## config.mk

```make
export PLATFORM = ihp-sg13g2
export DESIGN_NAME = reaction_timer_ctrl_flat
export DESIGN_NICKNAME = d
export VERILOG_FILES = /design/src/rtl/reaction_timer_pkg.sv /design/src/rtl/reaction_timer_ctrl_if.sv /design/src/rtl/rt_lfsr16.sv /design/src/rtl/reaction_timer_ctrl.sv /design/src/flat_wrapper.sv
export SDC_FILE = /design/constraint.sdc
export NUM_CORES = 1
export LEC_CHECK = 0
export BUFFER_PORTS_ARGS = -buffer_cell sg13g2_buf_2
export CELL_PAD_IN_SITES_DETAIL_PLACEMENT = 0
export CELL_PAD_IN_SITES_GLOBAL_PLACEMENT = 1
export CORE_ASPECT_RATIO = 1.25
export CORE_UTILIZATION = 37
export CTS_BUF_LIST = sg13g2_buf_8
export DETAILED_ROUTE_END_ITERATION = 6
export GPL_TIMING_DRIVEN = 0
export HOLD_SLACK_MARGIN = 0.02
export PLACE_DENSITY_LB_ADDON = 0.1
export SYNTH_ARGS = -nofsm -noshare
export SYNTH_HDL_FRONTEND = slang
export SYNTH_SLANG_ARGS = --single-unit
```

## constraint.sdc

```tcl
create_clock -name clock -period 1.4 [get_ports clock]
set_input_delay 0.42 -clock clock [delete_from_list [all_inputs] [get_ports clock]]
set_output_delay 0.42 -clock clock [all_outputs]
set_load 0.03 [all_outputs]
```

## src/rtl/reaction_timer_pkg.sv

```systemverilog
// Shared types and constants for the reaction-timer sequencer.
// Holds the FSM state encoding, default timing values and the LFSR seed/taps.
package reaction_timer_pkg;

    typedef enum logic [2:0] {
        ST_IDLE   = 3'd0,
        ST_ARMED  = 3'd1,
        ST_TIMING = 3'd2,
        ST_DONE   = 3'd3,
        ST_FAULT  = 3'd4
    } rt_state_t;

    localparam int unsigned RT_TICK_DIV     = 50000;
    localparam int unsigned RT_MIN_DELAY_MS = 1000;
    localparam int unsigned RT_RAND_BITS    = 11;
    localparam logic [13:0] RT_MAX_MS       = 14'd9999;

    localparam logic [15:0] LFSR_SEED = 16'hACE1;
    // Galois form of x^16 + x^14 + x^13 + x^11 + 1, shifting right
    localparam logic [15:0] LFSR_TAPS = 16'hB400;

    function automatic logic [15:0] lfsr_next(input logic [15:0] s);
        return {1'b0, s[15:1]} ^ (s[0] ? LFSR_TAPS : 16'h0000);
    endfunction

endpackage

```

## src/rtl/reaction_timer_ctrl_if.sv

```systemverilog
// Bundle between the button synchronizers, the sequencer and the BCD datapath.
// master: drives go/react, observes results. slave: the sequencer itself.
interface reaction_timer_ctrl_if;
    logic        go;
    logic        react;
    logic        ms_tick;
    logic        cnt_run;
    logic        cnt_clr;
    logic        stim_led;
    logic [13:0] elapsed_ms;
    logic        done;
    logic        false_start;
    logic        timeout;
    logic [13:0] best_ms;

    modport master (
        output go, react,
        input  ms_tick, cnt_run, cnt_clr, stim_led,
        input  elapsed_ms, done, false_start, timeout, best_ms
    );

    modport slave (
        input  go, react,
        output ms_tick, cnt_run, cnt_clr, stim_led,
        output elapsed_ms, done, false_start, timeout, best_ms
    );
endinterface

```

## src/rtl/rt_lfsr16.sv

```systemverilog
// Free-running 16-bit Galois LFSR used to randomise the pre-stimulus delay.
// Ports: clock, reset (sync, active-high, loads seed), out = current state.
module rt_lfsr16
    import reaction_timer_pkg::*;
(
    input  logic        clock,
    input  logic        reset,
    output logic [15:0] out
);
    // Non-zero seed and a maximal-length polynomial keep the state off zero.
    always_ff @(posedge clock) begin
        if (reset) out <= LFSR_SEED;
        else       out <= lfsr_next(out);
    end
endmodule

```

## src/rtl/reaction_timer_ctrl.sv

```systemverilog
// Reaction-timer sequencer: arm on GO, random delay, light LED, time until REACT.
// Ports: clock, reset (sync, active-high), bus (reaction_timer_ctrl_if.slave):
//   go/react in; ms_tick, cnt_run, cnt_clr, stim_led, elapsed_ms, done,
//   false_start, timeout, best_ms out.
// Optional macro RT_BEST_TIME_EN: keeps a best (smallest) valid time in
//   best_ms; when undefined best_ms is tied to zero.
module reaction_timer_ctrl
    import reaction_timer_pkg::*;
#(
    parameter int unsigned TICK_DIV     = RT_TICK_DIV,
    parameter int unsigned MIN_DELAY_MS = RT_MIN_DELAY_MS,
    parameter int unsigned RAND_BITS    = RT_RAND_BITS,
    parameter logic [13:0] MAX_MS       = RT_MAX_MS
) (
    input logic                  clock,
    input logic                  reset,
    reaction_timer_ctrl_if.slave bus
);
    localparam int PW = (TICK_DIV > 1) ? $clog2(TICK_DIV) : 1;

    rt_state_t     state;
    logic [PW-1:0] presc;
    logic          tick;
    logic [15:0]   lfsr;
    logic          go_q, react_q;
    logic          go_re, react_re;
    logic [13:0]   delay;
    logic [13:0]   dly_load;
    logic [13:0]   elapsed;
    logic [13:0]   elapsed_nx;
    logic          clr_q, led_q, done_q, fs_q, to_q;
    logic          unused_lfsr;

    rt_lfsr16 u_lfsr (
        .clock (clock),
        .reset (reset),
        .out   (lfsr)
    );

    assign unused_lfsr = ^lfsr[15:RAND_BITS];

    assign tick = (presc == PW'(TICK_DIV - 1));

    always_ff @(posedge clock) begin
        if (reset)     presc <= '0;
        else if (tick) presc <= '0;
        else           presc <= presc + PW'(1);
    end

    assign go_re      = bus.go & ~go_q;
    assign react_re   = bus.react & ~react_q;
    assign dly_load   = 14'(MIN_DELAY_MS) + 14'(lfsr[RAND_BITS-1:0]);
    assign elapsed_nx = elapsed + 14'd1;

    always_ff @(posedge clock) begin
        if (reset) begin
            state   <= ST_IDLE;
            go_q    <= 1'b0;
            react_q <= 1'b0;
            delay   <= '0;
            elapsed <= '0;
            clr_q   <= 1'b0;
            led_q   <= 1'b0;
            done_q  <= 1'b0;
            fs_q    <= 1'b0;
            to_q    <= 1'b0;
        end else begin
            go_q    <= bus.go;
            react_q <= bus.react;
            clr_q   <= 1'b0;
            unique case (state)
                ST_IDLE, ST_DONE, ST_FAULT: begin
                    if (go_re) begin
                        state   <= ST_ARMED;
                        delay   <= dly_load;
                        elapsed <= '0;
                        clr_q   <= 1'b1;
                        done_q  <= 1'b0;
                        fs_q    <= 1'b0;
                        to_q    <= 1'b0;
                    end
                end
                ST_ARMED: begin
                    // An early press wins over a delay expiring this cycle.
                    if (react_re) begin
                        state <= ST_FAULT;
                        fs_q  <= 1'b1;
                    end else if (tick) begin
                        if (delay == '0) begin
                            state <= ST_TIMING;
                            led_q <= 1'b1;
                        end else begin
                            delay <= delay - 14'd1;
                        end
                    end
                end
                ST_TIMING: begin
                    // A press freezes the count; a coincident tick is dropped.
                    if (react_re) begin
                        state  <= ST_DONE;
                        led_q  <= 1'b0;
                        done_q <= 1'b1;
                    end else if (tick) begin
                        elapsed <= elapsed_nx;
                        if (elapsed_nx >= MAX_MS) begin
                            state  <= ST_DONE;
                            led_q  <= 1'b0;
                            done_q <= 1'b1;
                            to_q   <= 1'b1;
                        end
                    end
                end
                default: state <= ST_IDLE;
            endcase
        end
    end

    assign bus.ms_tick     = tick;
    assign bus.cnt_run     = led_q & tick;
    assign bus.cnt_clr     = clr_q;
    assign bus.stim_led    = led_q;
    assign bus.elapsed_ms  = elapsed;
    assign bus.done        = done_q;
    assign bus.false_start = fs_q;
    assign bus.timeout     = to_q;

`ifdef RT_BEST_TIME_EN
    logic        new_res;
    logic [13:0] best_q;

    // new_res marks the first DONE cycle of a REACT-terminated trial,
    // so the compare sees the frozen elapsed value.
    always_ff @(posedge clock) begin
        if (reset) begin
            new_res <= 1'b0;
            best_q  <= MAX_MS;
        end else begin
            new_res <= (state == ST_TIMING) && react_re;
            if (new_res && !to_q && (elapsed < best_q))
                best_q <= elapsed;
        end
    end

    assign bus.best_ms = best_q;
`else
    assign bus.best_ms = 14'd0;
`endif

endmodule

```

## src/flat_wrapper.sv

```systemverilog
// flat-port wrapper written by rule: the top's interface ports become plain ports
module reaction_timer_ctrl_flat import reaction_timer_pkg::*;
#(
    parameter int unsigned TICK_DIV     = RT_TICK_DIV,
    parameter int unsigned MIN_DELAY_MS = RT_MIN_DELAY_MS,
    parameter int unsigned RAND_BITS    = RT_RAND_BITS,
    parameter logic [13:0] MAX_MS       = RT_MAX_MS
)
  (clock, reset, bus_go, bus_react, bus_ms_tick, bus_cnt_run, bus_cnt_clr, bus_stim_led, bus_elapsed_ms, bus_done, bus_false_start, bus_timeout, bus_best_ms);
  reaction_timer_ctrl_if bus_i ();
  input logic clock;
  input logic reset;
  input wire logic [$bits(bus_i.go)-1:0] bus_go;
  input wire logic [$bits(bus_i.react)-1:0] bus_react;
  output wire logic [$bits(bus_i.ms_tick)-1:0] bus_ms_tick;
  output wire logic [$bits(bus_i.cnt_run)-1:0] bus_cnt_run;
  output wire logic [$bits(bus_i.cnt_clr)-1:0] bus_cnt_clr;
  output wire logic [$bits(bus_i.stim_led)-1:0] bus_stim_led;
  output wire logic [$bits(bus_i.elapsed_ms)-1:0] bus_elapsed_ms;
  output wire logic [$bits(bus_i.done)-1:0] bus_done;
  output wire logic [$bits(bus_i.false_start)-1:0] bus_false_start;
  output wire logic [$bits(bus_i.timeout)-1:0] bus_timeout;
  output wire logic [$bits(bus_i.best_ms)-1:0] bus_best_ms;
  assign bus_i.go = bus_go;
  assign bus_i.react = bus_react;
  assign bus_ms_tick = bus_i.ms_tick;
  assign bus_cnt_run = bus_i.cnt_run;
  assign bus_cnt_clr = bus_i.cnt_clr;
  assign bus_stim_led = bus_i.stim_led;
  assign bus_elapsed_ms = bus_i.elapsed_ms;
  assign bus_done = bus_i.done;
  assign bus_false_start = bus_i.false_start;
  assign bus_timeout = bus_i.timeout;
  assign bus_best_ms = bus_i.best_ms;
  reaction_timer_ctrl #(.TICK_DIV(TICK_DIV), .MIN_DELAY_MS(MIN_DELAY_MS), .RAND_BITS(RAND_BITS), .MAX_MS(MAX_MS)) u_core (.clock(clock), .reset(reset), .bus(bus_i));
endmodule
```

## ihp-sg13g2_excerpts/config.mk

```make
# Excerpt of ihp-sg13g2/config.mk
# The design's config.mk overrides what is set with ?=.
export DONT_USE_CELLS += \
sg13g2_lgcp_1 \
sg13g2_sighold \
sg13g2_slgcp_1 \
sg13g2_dfrbp_2
export IO_PLACER_V ?= Metal2
export IO_PLACER_H ?= Metal3
export MIN_ROUTING_LAYER    ?= Metal2
export MAX_ROUTING_LAYER    ?= Metal5
```

## ihp-sg13g2_excerpts/tech.lef

```lef
# Excerpt of ihp-sg13g2/lef/sg13g2_tech.lef
LAYER Metal2
  TYPE ROUTING ;
  DIRECTION VERTICAL ;
  PITCH 0.48 ;
  WIDTH 0.20 ;
END Metal2
LAYER Metal3
  TYPE ROUTING ;
  DIRECTION HORIZONTAL ;
  PITCH 0.42 ;
  WIDTH 0.20 ;
END Metal3
LAYER Metal4
  TYPE ROUTING ;
  DIRECTION VERTICAL ;
  PITCH 0.48 ;
  WIDTH 0.20 ;
END Metal4
LAYER Metal5
  TYPE ROUTING ;
  DIRECTION HORIZONTAL ;
  PITCH 0.42 ;
  WIDTH 0.20 ;
END Metal5
# Excerpt of ihp-sg13g2/lef/sg13g2_stdcell.lef
SITE CoreSite
  CLASS CORE ;
  SIZE 0.48 BY 3.78 ;
END CoreSite
```

## ihp-sg13g2_excerpts/setRC.tcl

```tcl
# Excerpt of ihp-sg13g2/setRC.tcl
# kohm/um and pF/um, for estimates until the routed wires are extracted.
set_layer_rc -layer Metal2 -resistance 2.53519E-03 -capacitance 1.69121E-04
set_layer_rc -layer Metal3 -resistance 1.54329E-03 -capacitance 1.82832E-04
set_layer_rc -layer Metal4 -resistance 6.31424E-04 -capacitance 1.66454E-04
set_layer_rc -layer Metal5 -resistance 6.84051E-04 -capacitance 8.57431E-05
set_wire_rc -signal -resistance 2.07259E-03 -capacitance 1.73072E-04
set_wire_rc -clock -resistance 2.48603E-03 -capacitance 1.44812E-04
```

## ihp-sg13g2_excerpts/cells.lib

```liberty
/* An excerpt, not the whole library; the values are those that the flow read. Cells: for some kinds
   of gate, the type with the most instances after synthesis (run 1). It also covers part of the
   worst setup path after synthesis (run 1). Delay tables are given for some arcs of that path, cut
   to the rows and columns near its slews and loads. Further tables are examples, with their first
   few index points only. Everything else is left out. */
/* ihp-sg13g2/lib/sg13g2_stdcell_typ_1p20V_25C.lib */
library (sg13g2_stdcell_typ_1p20V_25C) {
  delay_model : table_lookup;
  capacitive_load_unit (1,pf);
  leakage_power_unit : "1pW";
  time_unit : "1ns";
  voltage_unit : "1V";
  nom_temperature : 25;
  nom_voltage : 1.2;
  operating_conditions (sg13g2_stdcell_typ_1p20V_25C) {
    process : 1;
    temperature : 25;
    voltage : 1.2;
  }
  lu_table_template (TIMING_DELAY_7x7ds1) {
    variable_1 : input_net_transition;
    variable_2 : total_output_net_capacitance;
  }
  power_lut_template (passive_POWER_7x1ds1) {
    variable_1 : input_transition_time;
  }
  cell (sg13g2_a21oi_1) {
    area : 9.072;
    cell_leakage_power : 114.477;
    pin (Y) {
      direction : "output";
      function : "!((A1*A2)+B1)";
      max_capacitance : 0.3;
    }
    pin (A1) {
      direction : "input";
      capacitance : 0.00301392;
    }
    pin (A2) {
      direction : "input";
      capacitance : 0.00304949;
    }
    pin (B1) {
      direction : "input";
      capacitance : 0.00287829;
    }
  }
  cell (sg13g2_and2_1) {
    area : 9.072;
    pin (X) {
      direction : "output";
      function : "(A*B)";
      max_capacitance : 0.3;
      timing () {
        related_pin : "A";
        timing_sense : positive_unate;
        timing_type : combinational;
        cell_rise (TIMING_DELAY_7x7ds1) {
          index_1 ("0.0966, 0.174, 0.3294");
          index_2 ("0.001, 0.0234, 0.039");
          values ( \
            "0.0984872, 0.168245, 0.211872", \
            "0.119611, 0.190195, 0.234048", \
            "0.149466, 0.222967, 0.266575" \
          );
        }
      }
      timing () {
        related_pin : "B";
        timing_sense : positive_unate;
        timing_type : combinational;
        cell_rise (TIMING_DELAY_7x7ds1) {
          index_1 ("0.174, 0.3294");
          index_2 ("0.0234, 0.039");
          values ( \
            "0.19369, 0.237393", \
            "0.226618, 0.270243" \
          );
        }
      }
    }
    pin (A) {
      direction : "input";
      capacitance : 0.00254256;
    }
    pin (B) {
      direction : "input";
      capacitance : 0.00253612;
    }
  }
  cell (sg13g2_buf_1) {
    area : 7.2576;
    cell_leakage_power : 110.317;
    pin (X) {
      direction : "output";
      function : "A";
      max_capacitance : 0.3;
      timing () {
        related_pin : "A";
        timing_sense : positive_unate;
        timing_type : combinational;
        cell_rise (TIMING_DELAY_7x7ds1) {
          index_1 ("0.0186, 0.0966");
          index_2 ("0.0234, 0.039, 0.0648, 0.108");
          values ( \
            "0.115315, 0.158891, 0.230819, 0.350969", \
            "0.149228, 0.192875, 0.26469, 0.385024" \
          );
        }
      }
    }
    pin (A) {
      direction : "input";
      capacitance : 0.00226339;
    }
  }
  cell (sg13g2_dfrbpq_1) {
    area : 48.9888;
    cell_leakage_power : 510.516;
    pin (Q) {
      direction : "output";
      function : "IQ";
      max_capacitance : 0.3;
      timing () {
        related_pin : "CLK";
        timing_sense : non_unate;
        timing_type : rising_edge;
        cell_rise (TIMING_DELAY_7x7ds1) {
          index_1 ("0.0186, 0.0966");
          index_2 ("0.001, 0.0234, 0.039");
          values ( \
            "0.156312, 0.221556, 0.264872", \
            "0.193883, 0.259702, 0.303134" \
          );
        }
      }
    }
    pin (CLK) {
      direction : "input";
      capacitance : 0.00276968;
      internal_power () {
        rise_power (passive_POWER_7x1ds1) {
          index_1 ("0.0186, 0.0966, 0.174");
          values ( \
            "0.0110468, 0.0106605, 0.0106869" \
          );
        }
      }
    }
    pin (D) {
      direction : "input";
      capacitance : 0.00141962;
    }
    pin (RESET_B) {
      direction : "input";
      capacitance : 0.00508666;
    }
    ff (IQ,IQN) {
      clear : "RESET_B'";
      clocked_on : "CLK";
      next_state : "D";
    }
  }
  cell (sg13g2_nand4_1) {
    area : 10.8864;
    pin (Y) {
      direction : "output";
      function : "!(A*B*C*D)";
      max_capacitance : 0.3;
      timing () {
        related_pin : "B";
        timing_sense : negative_unate;
        timing_type : combinational;
        cell_fall (TIMING_DELAY_7x7ds1) {
          index_1 ("0.0186, 0.0966");
          index_2 ("0.001, 0.0234, 0.039");
          values ( \
            "0.0712232, 0.249198, 0.371532", \
            "0.0971045, 0.281225, 0.404159" \
          );
        }
      }
    }
    pin (A) {
      direction : "input";
      capacitance : 0.00287103;
    }
    pin (B) {
      direction : "input";
      capacitance : 0.00301034;
    }
    pin (C) {
      direction : "input";
      capacitance : 0.00302907;
    }
    pin (D) {
      direction : "input";
      capacitance : 0.00299934;
    }
  }
  cell (sg13g2_nor2_1) {
    area : 7.2576;
    cell_leakage_power : 82.9235;
    pin (Y) {
      direction : "output";
      function : "!(A+B)";
      max_capacitance : 0.3;
    }
    pin (A) {
      direction : "input";
      capacitance : 0.00304068;
    }
    pin (B) {
      direction : "input";
      capacitance : 0.00291906;
    }
  }
  cell (sg13g2_nor4_2) {
    area : 21.7728;
    pin (Y) {
      direction : "output";
      function : "!(A+B+C+D)";
      max_capacitance : 0.6;
      timing () {
        related_pin : "C";
        timing_sense : negative_unate;
        timing_type : combinational;
        cell_rise (TIMING_DELAY_7x7ds1) {
          index_1 ("0.174, 0.3294");
          index_2 ("0.001, 0.0468");
          values ( \
            "0.13108, 0.416917", \
            "0.153907, 0.466131" \
          );
        }
      }
    }
    pin (A) {
      direction : "input";
      capacitance : 0.00575888;
    }
    pin (B) {
      direction : "input";
      capacitance : 0.00571716;
    }
    pin (C) {
      direction : "input";
      capacitance : 0.00567206;
    }
    pin (D) {
      direction : "input";
      capacitance : 0.00553397;
    }
  }
  cell (sg13g2_o21ai_1) {
    area : 9.072;
    cell_leakage_power : 126.64;
    pin (Y) {
      direction : "output";
      function : "!((A1+A2)*B1)";
      max_capacitance : 0.3;
    }
    pin (A1) {
      direction : "input";
      capacitance : 0.00337155;
    }
    pin (A2) {
      direction : "input";
      capacitance : 0.0033406;
    }
    pin (B1) {
      direction : "input";
      capacitance : 0.00320963;
    }
  }
}
```

The excerpt's cells in the synthesized netlist (run 1)
Cells by type: dfrbpq_1 (count 70, area 3429.2 um^2); nor2_1 (count 52, area 377.4 um^2); a21oi_1 (count 43, area 390.1 um^2); o21ai_1 (count 32, area 290.3 um^2); buf_1 (count 28, area 203.2 um^2); and2_1 (count 14, area 127.0 um^2); nand4_1 (count 12, area 130.6 um^2); nor4_2 (count 1, area 21.8 um^2); other types (24) (count 170, area 1749.0 um^2); total (count 422, area 6718.6 um^2).

Worst setup path after synthesis (run 1), arc by arc
No wires, ideal clock.

Kind: register to output. Clock arrival at the launching flip-flop: 0.0000 ns.

Arcs: dfrbpq_1 (pins CLK to Q, edges rise to rise, input transition 0.0000 ns, output load 0.0174 pF, cell delay 0.1951 ns); nand4_1 (pins B to Y, edges rise to fall, input transition 0.0802 ns, output load 0.0227 pF, cell delay 0.2686 ns); nor4_2 (pins C to Y, edges fall to rise, input transition 0.2768 ns, output load 0.0113 pF, cell delay 0.2142 ns); and2_1 (pins A to X, edges rise to rise, input transition 0.1809 ns, output load 0.0023 pF, cell delay 0.1250 ns); buf_1 (pins A to X, edges rise to rise, input transition 0.0302 ns, output load 0.0439 pF, cell delay 0.1777 ns); and2_1 (pins B to X, edges rise to rise, input transition 0.1865 ns, output load 0.0300 pF, cell delay 0.2148 ns).

Arrival: 1.1954 ns. Data required time: 0.9800 ns. Setup slack: -0.2154 ns.

==> results.cfg, run 1 <==
[floorplanning]
ios = 39
coreArea_sq_um = 17700
start_util = 0.380
tap_cells = 0
die_area_sq_um = 28900
row_count = 39
die_h_um = 186
dieWidth_um = 156

[yosys]
synth-seq-cells = 70
synth_top_area_frac = 0.510
yosysTopAreaCell = dfrbpq_1
seq_area_frac_synth = 0.510
yosysUniqueCellTypes = 32
ys_warn_count = 1
synth_compound_area_frac = 0.124
syn_area_per_cell_sq_um = 15.9
ys.flop_type = dfrbpq_1
synth_commonest_cells = dfrbpq_1 (70), nor2_1 (52), a21oi_1 (43)
synthSimpleGateAreaFrac = 0.264
synth_area_sq_um = 6720
synth-xor-area-share = 0.0475
syn_inst = 422
synth_comb_area_leader = simple AND/OR/NAND/NOR gates
synth_area_leaders = dfrbpq_1 (51%), a21oi_1 (5.8%), nor2_1 (5.6%)
yosysMostFrequentCell = dfrbpq_1
synth_mux_area_frac = 0.00810

[timing]
worst_slack_ns = -0.225
hold_viol_final = 0
period_needed_ns = 1.62
period_share = 1.16
slew_headroom = 0.836
fmax_ghz = 0.616
drv_fanout = 1
setup_viol = 30
skew_ns = 0.00588
worst_hold_slack_ns = 0.262
tightestPinTransition_ns = 0.411
rsz0062_at_grt = true
drv_slew = 0

[clock_network]
clock_latency_ns = 0.23
cts_tree = done
clkSinkCount = 70
clockRootBuffer = buf_8
ctsLongestPathBuffers = 2
cts_hold_buffers = 0
clk_pin_slew_worst_paths_ns = 0.03
htreeDepth = 4
cts_buffers = 17

[status]
violations = max-fanout violations, negative setup slack
status = complete, but fails checks

[final_layout]
synthToLayoutAreaGrowth_pct = 31.0
fillerInstances = 1086
fin_util = 0.498
fin_area_sq_um = 8800
final_layout_size_suffix_gt1_frac = 0.178
num_antenna_cells = 0
final_net_count = 608

[grt]
gr-total-overflow = 0
grt_pass1_wl_um = 21300
grt_use_total = 0.0659
antenna_found_initial = 0
grt_pass1_vias = 3356
grt_max_degree = 17

[pwr]
p_switching_uw = 904
powerDensity_nw_per_um2 = 542
swShare = 0.189
combPwrFrac = 0.091
pwr-share-seq = 0.594
vdd.ir_drop.worst_uv = 10900
p_int_uw = 3870
p_leak_uw = 0.588
pwr-share-clk = 0.315
p_total_uw = 4770

[critical_path]
cp-end-kind = register
startpoint_type = register
critPathKind = reg2reg
worstReg2RegEnd = u_core.delay[0]$_SDFFE_PP0P_
worst-path-buf-inv = 7
path_cells = nand4_1 > buf_2 > nor4_2 > buf_2 > buf_8 > buf_1 > nand4_1 > buf_2 > buf_8 > a21oi_2 > buf_1 > o21ai_1 > a221oi_1
cp-startpoint = u_core.presc[3]$_SDFF_PP0_
critPathMostFrequentCell = buf_2
crit_path_end = u_core.delay[0]$_SDFFE_PP0P_
path_max_fanout = 7
rrSetupSlack_ns = -0.22
crit_family = buffers and inverters
slowest_delay_ns = 0.19
r2r_start = u_core.presc[3]$_SDFF_PP0_
worst_ep_required_time_ns = 1.49
critical_path_depth = 13
worstPathArrival_ns = 1.72
cp_slowest_cell = dfrbpq_2
rr_worst_depth = 13

[detailed_routing]
routed_wl_um = 13700
vias_per_cell = 5.47
drt_iter0_markers = 196
wire_per_inst_um = 22.2
ant_nets = 0
drc = 0
routed-via-count = 3376
first_pass_iters = 4

[flow_run]
cap_violations = 0

[place]
post-dp-hpwl_um = 9760
io_buffers = 23
gp_congestion = 0.470
place_area_sq_um = 7650
place_ws_ns = -0.613

[min_path]
min_path_type = reg2reg
-- metrics by stage --
stage | setup TNS, ns | instances
6_report | -3.31 | 617
4_1_cts | -3.20 | 606
2_1_floorplan | -0.120 | 504
3_5_place_dp | -19.70 | 541
5_1_grt | -6.47 | 617
3_3_place_gp | -15.98 | 527
-- cells in the final DEF, fill, tap and decap left out, drive strengths merged, types with 13 or more instances in the layout --
master | Yosys | final
tielo | 1 | 14
o21ai | 32 | 32
nor2 | 52 | 52
nand3 | 14 | 14
buf | 31 | 129
inv | 12 | 27
xnor2 | 15 | 15
a21oi | 44 | 44
and2 | 14 | 14
nand2 | 22 | 22
tiehi | 1 | 70
nor2b | 16 | 16
dfrbpq | 70 | 70
nor3 | 13 | 13
-- logic make-up (layout without fill, tap and decap cells) --
kind of cell              count (synthesis)  count (layout)
xor gates and xnor gates                 22              22
muxes                                     3               3
DFF                                      70              70
other                                     2              84
and+or+nand+nor                         195             195
buffers and inverters                    43             156
AOI/OAI and AO/OA                        87              87
-- metal layers --
metal   vias up  GRT usage  wire length [um]
Metal1     1794          -                 -
Metal2     1497      0.168              7240
Metal3       85      0.101              5830
Metal4        0    0.00254               607
Metal5        -          0                 0
-- worst register-to-register path, stage by stage, from the launching register on --
cell and delay [ns]:
dfrbpq_2 0.19, nand4_1 0.11, buf_2 0.11, nor4_2 0.08, buf_2 0.13, buf_8 0.08, buf_1 0.06, nand4_1 0.08
buf_2 0.11, buf_8 0.08, a21oi_2 0.15, buf_1 0.12, o21ai_1 0.05, a221oi_1 0.13
-- layout make-up --
type                       count  area [sq um]  area share
buffer                        25           185      0.0210
clock buffer                  17           401      0.0456
clock inverter                15          81.6     0.00928
inverter                      12          65.3     0.00742
multi-input combinational    307          3180       0.361
sequential                    70          3440       0.391
tie                           84           610      0.0693
timing repair buffer          87           840      0.0954
-- power by group through the flow --
stage / clock network, uW / registers [uW] / logic, uW
finish: 1500 / 2840 / 436
global route: 1630 / 2840 / 480
CTS: 1550 / 2830 / 403
detailed placement: 0 / 2860 / 371
global placement: 0 / 2860 / 359
floorplan: 0 / 2850 / 274
-- worst min-delay path by stage --
stage                                     startpoint                               end  slack (ns)  cells after the start
finish              u_core.u_lfsr.out[15]$_SDFF_PP1_  u_core.u_lfsr.out[14]$_SDFF_PP0_        0.26                      1
floorplan           u_core.u_lfsr.out[15]$_SDFF_PP1_  u_core.u_lfsr.out[14]$_SDFF_PP0_        0.25                      1
detailed placement  u_core.u_lfsr.out[15]$_SDFF_PP1_  u_core.u_lfsr.out[14]$_SDFF_PP0_        0.26                      1
CTS                 u_core.u_lfsr.out[15]$_SDFF_PP1_  u_core.u_lfsr.out[14]$_SDFF_PP0_        0.26                      1
global placement    u_core.u_lfsr.out[15]$_SDFF_PP1_  u_core.u_lfsr.out[14]$_SDFF_PP0_        0.25                      1
global route        u_core.u_lfsr.out[15]$_SDFF_PP1_  u_core.u_lfsr.out[14]$_SDFF_PP0_        0.27                      1
-- timing repair --
item	CTS	global route
pin swaps	40	29
endpoints found under the setup margin	50	43
endpoints found under the hold margin	0	0
resized for setup	45	27
setup buffers	38	15
-- sequential cells by signal, summed over array words and instances, names as in the netlist --
register,count
u_core.bus.stim_led,1
u_core.presc,16
u_core.bus.timeout,1
u_core.bus.elapsed_ms,14
u_core.delay,14
u_core.state,3
u_core.u_lfsr.out,16
u_core.bus.cnt_clr,1
u_core.bus.false_start,1
u_core.bus.done,1
u_core.go_q,1
u_core.react_q,1
(Power assumes the default switching activity.)
==> run 2: changes to the inputs <==
TNS_END_PERCENT = 5   (was not set)
==> run 2 against run 1 <==
The run still ends with max-fanout violations, negative setup slack unresolved. Clock power is essentially flat. Clock skew increased by 0.0013 ns. Die area is the same. Critical path type is now reg2out.
==> results.cfg, run 2 (synthesis results as in run 1) <==
[timing]
rsz0062_at_grt = true
period_share = 1.14
worst_hold_slack_ns = 0.264
drv_fanout = 1
slew_headroom = 0.845
skew_ns = 0.00713
fmax_ghz = 0.629
setup_viol = 26
period_needed_ns = 1.59
drv_slew = 0
tightestPinTransition_ns = 0.389
hold_viol_final = 0
worst_slack_ns = -0.189

[status]
status = complete, but fails checks
violations = max-fanout violations, negative setup slack

[critical_path]
rrSetupSlack_ns = -0.17
startpoint_type = register
path_max_fanout = 5
worstPathArrival_ns = 1.17
r2r_start = u_core.presc[12]$_SDFF_PP0_
worstReg2RegEnd = u_core.delay[12]$_SDFFE_PP0P_
worst_ep_required_time_ns = 0.98
cp-end-kind = primary output
rr_worst_depth = 11
crit_path_end = bus_cnt_run
cp-startpoint = u_core.presc[12]$_SDFF_PP0_
critPathKind = reg2out

[final_layout]
fillerInstances = 1048
largest_registers = u_core.presc: 16 flops, u_core.u_lfsr.out: 16 flops
num_antenna_cells = 0
regArea_sq_um = 3440
final_common_cell = tiehi
final_layout_size_suffix_gt1_frac = 0.140
synthToLayoutAreaGrowth_pct = 26.4
final_net_count = 582
final_cell_mix = tiehi (70), dfrbpq_1 (65), nor2_1 (49)
stdcell_count = 586
multiInputGateArea_sq_um = 3060

[detailed_routing]
routed_wl_um = 13100
wl_metal3_um = 5640
route.layer.metal2.wl_um = 7320
wl_metal4_um = 113
routed-via-count = 3207
ant_nets = 0
first_pass_iters = 4
vias_per_cell = 5.47
drt_iter0_markers = 142
drc = 0
wire_per_inst_um = 22.3

[clock_network]
clk_pin_slew_worst_paths_ns = 0.03
htreeDepth = 4
clockRootBuffer = buf_8
clock_latency_ns = 0.23
cts_hold_buffers = 0
cts_buffers = 17
clkSinkCount = 70
ctsLongestPathBuffers = 2
cts_tree = done

[grt]
grt_pass1_wl_um = 20800
gr-total-overflow = 0
grt_use_total = 0.0647
antenna_found_initial = 0
grt_max_degree = 17
grt_pass1_vias = 3231

[pwr]
vdd.ir_drop.worst_uv = 10700
powerDensity_nw_per_um2 = 558
p_int_uw = 3860
swShare = 0.186
combPwrFrac = 0.089
p_total_uw = 4740
pwr-share-seq = 0.599
p_switching_uw = 880
pwr-share-clk = 0.312
p_leak_uw = 0.615

[place]
post-dp-hpwl_um = 9670
io_buffers = 23
gp_congestion = 0.463
post-place-cells = 541

[floorplanning]
die_h_um = 186
coreArea_sq_um = 17700
die_area_sq_um = 28900
tap_cells = 0
dieWidth_um = 156
row_count = 39
start_util = 0.380
ios = 39

[min_path]
hp-start = u_core.u_lfsr.out[15]$_SDFF_PP1_
min_path_type = reg2reg

[flow_run]
cap_violations = 0
## run 2: cell count changes in the layout (fill, tap and decap cells not counted), sizes merged
cell,delta
buf,-26
inv,-5
## run 2: area by class of cell
cell class | instances | share of cell area
Multi-Input combinational cell | 307 | 0.361
Inverter | 12 | 0.00769
Clock buffer | 17 | 0.0472
Buffer | 30 | 0.0310
Sequential cell | 70 | 0.405
Timing Repair Buffer | 56 | 0.0701
Tie cell | 84 | 0.0718
Clock inverter | 10 | 0.00641
## run 2: layer usage
| layer | GRT usage | vias to the layer above | part of all wire |
|---|---|---|---|
| Metal3 | 0.102 | 38 | 0.43 |
| Metal2 | 0.164 | 1433 | 0.56 |
| Metal1 | - | 1736 | - |
| Metal5 | 0 | - | 0 |
| Metal4 | 0 | 0 | 0.0086 |
## run 2: what timing repair did
item	in CTS	in global routing
setup buffers	12	7
setup endpoints to repair	50	43
endpoints found under the hold margin	0	0
gates resized for setup	34	13
pin swaps	18	13
## run 2: stage by stage
step	setup TNS, ns	instance area [sq um]	utilization	setup slack [ns]
after floorplan	-0.437	7330	-	-0.0512
after CTS	-3.15	8390	0.474	-0.282
after global routing	-6.44	8490	0.480	-0.289
after detailed placement	-21.03	7640	0.432	-0.632
after global placement	-17.14	7540	0.426	-0.570
final	-2.39	8490	0.480	-0.189
## run 2: worst min-delay path by stage
| stage | to | slack (ns) | depth (start not counted) |
|---|---|---|---|
| 2_1_floorplan | u_core.u_lfsr.out[14]$_SDFF_PP0_ | 0.25 | 1 |
| 3_3_place_gp | u_core.u_lfsr.out[14]$_SDFF_PP0_ | 0.25 | 1 |
| 3_5_place_dp | u_core.u_lfsr.out[14]$_SDFF_PP0_ | 0.26 | 1 |
| 4_1_cts | u_core.u_lfsr.out[14]$_SDFF_PP0_ | 0.27 | 1 |
| 5_1_grt | u_core.u_lfsr.out[14]$_SDFF_PP0_ | 0.27 | 1 |
| 6_report | u_core.u_lfsr.out[14]$_SDFF_PP0_ | 0.26 | 1 |
## run 2: power by group through the flow
stage	combinational [uW]	sequential (uW)	clock (uW)
global placement	358	2860	0
detailed placement	372	2860	0
finish	421	2840	1480
global route	468	2840	1600
CTS	407	2830	1530
floorplan	274	2850	0
## run 2: worst max-delay path, cell delays in order, from the launching register on
cell and delay (ns):
dfrbpq_1 0.21, or2_1 0.13, nor4_2 0.21, and2_2 0.19
and2_2 0.12, buf_8 0.08
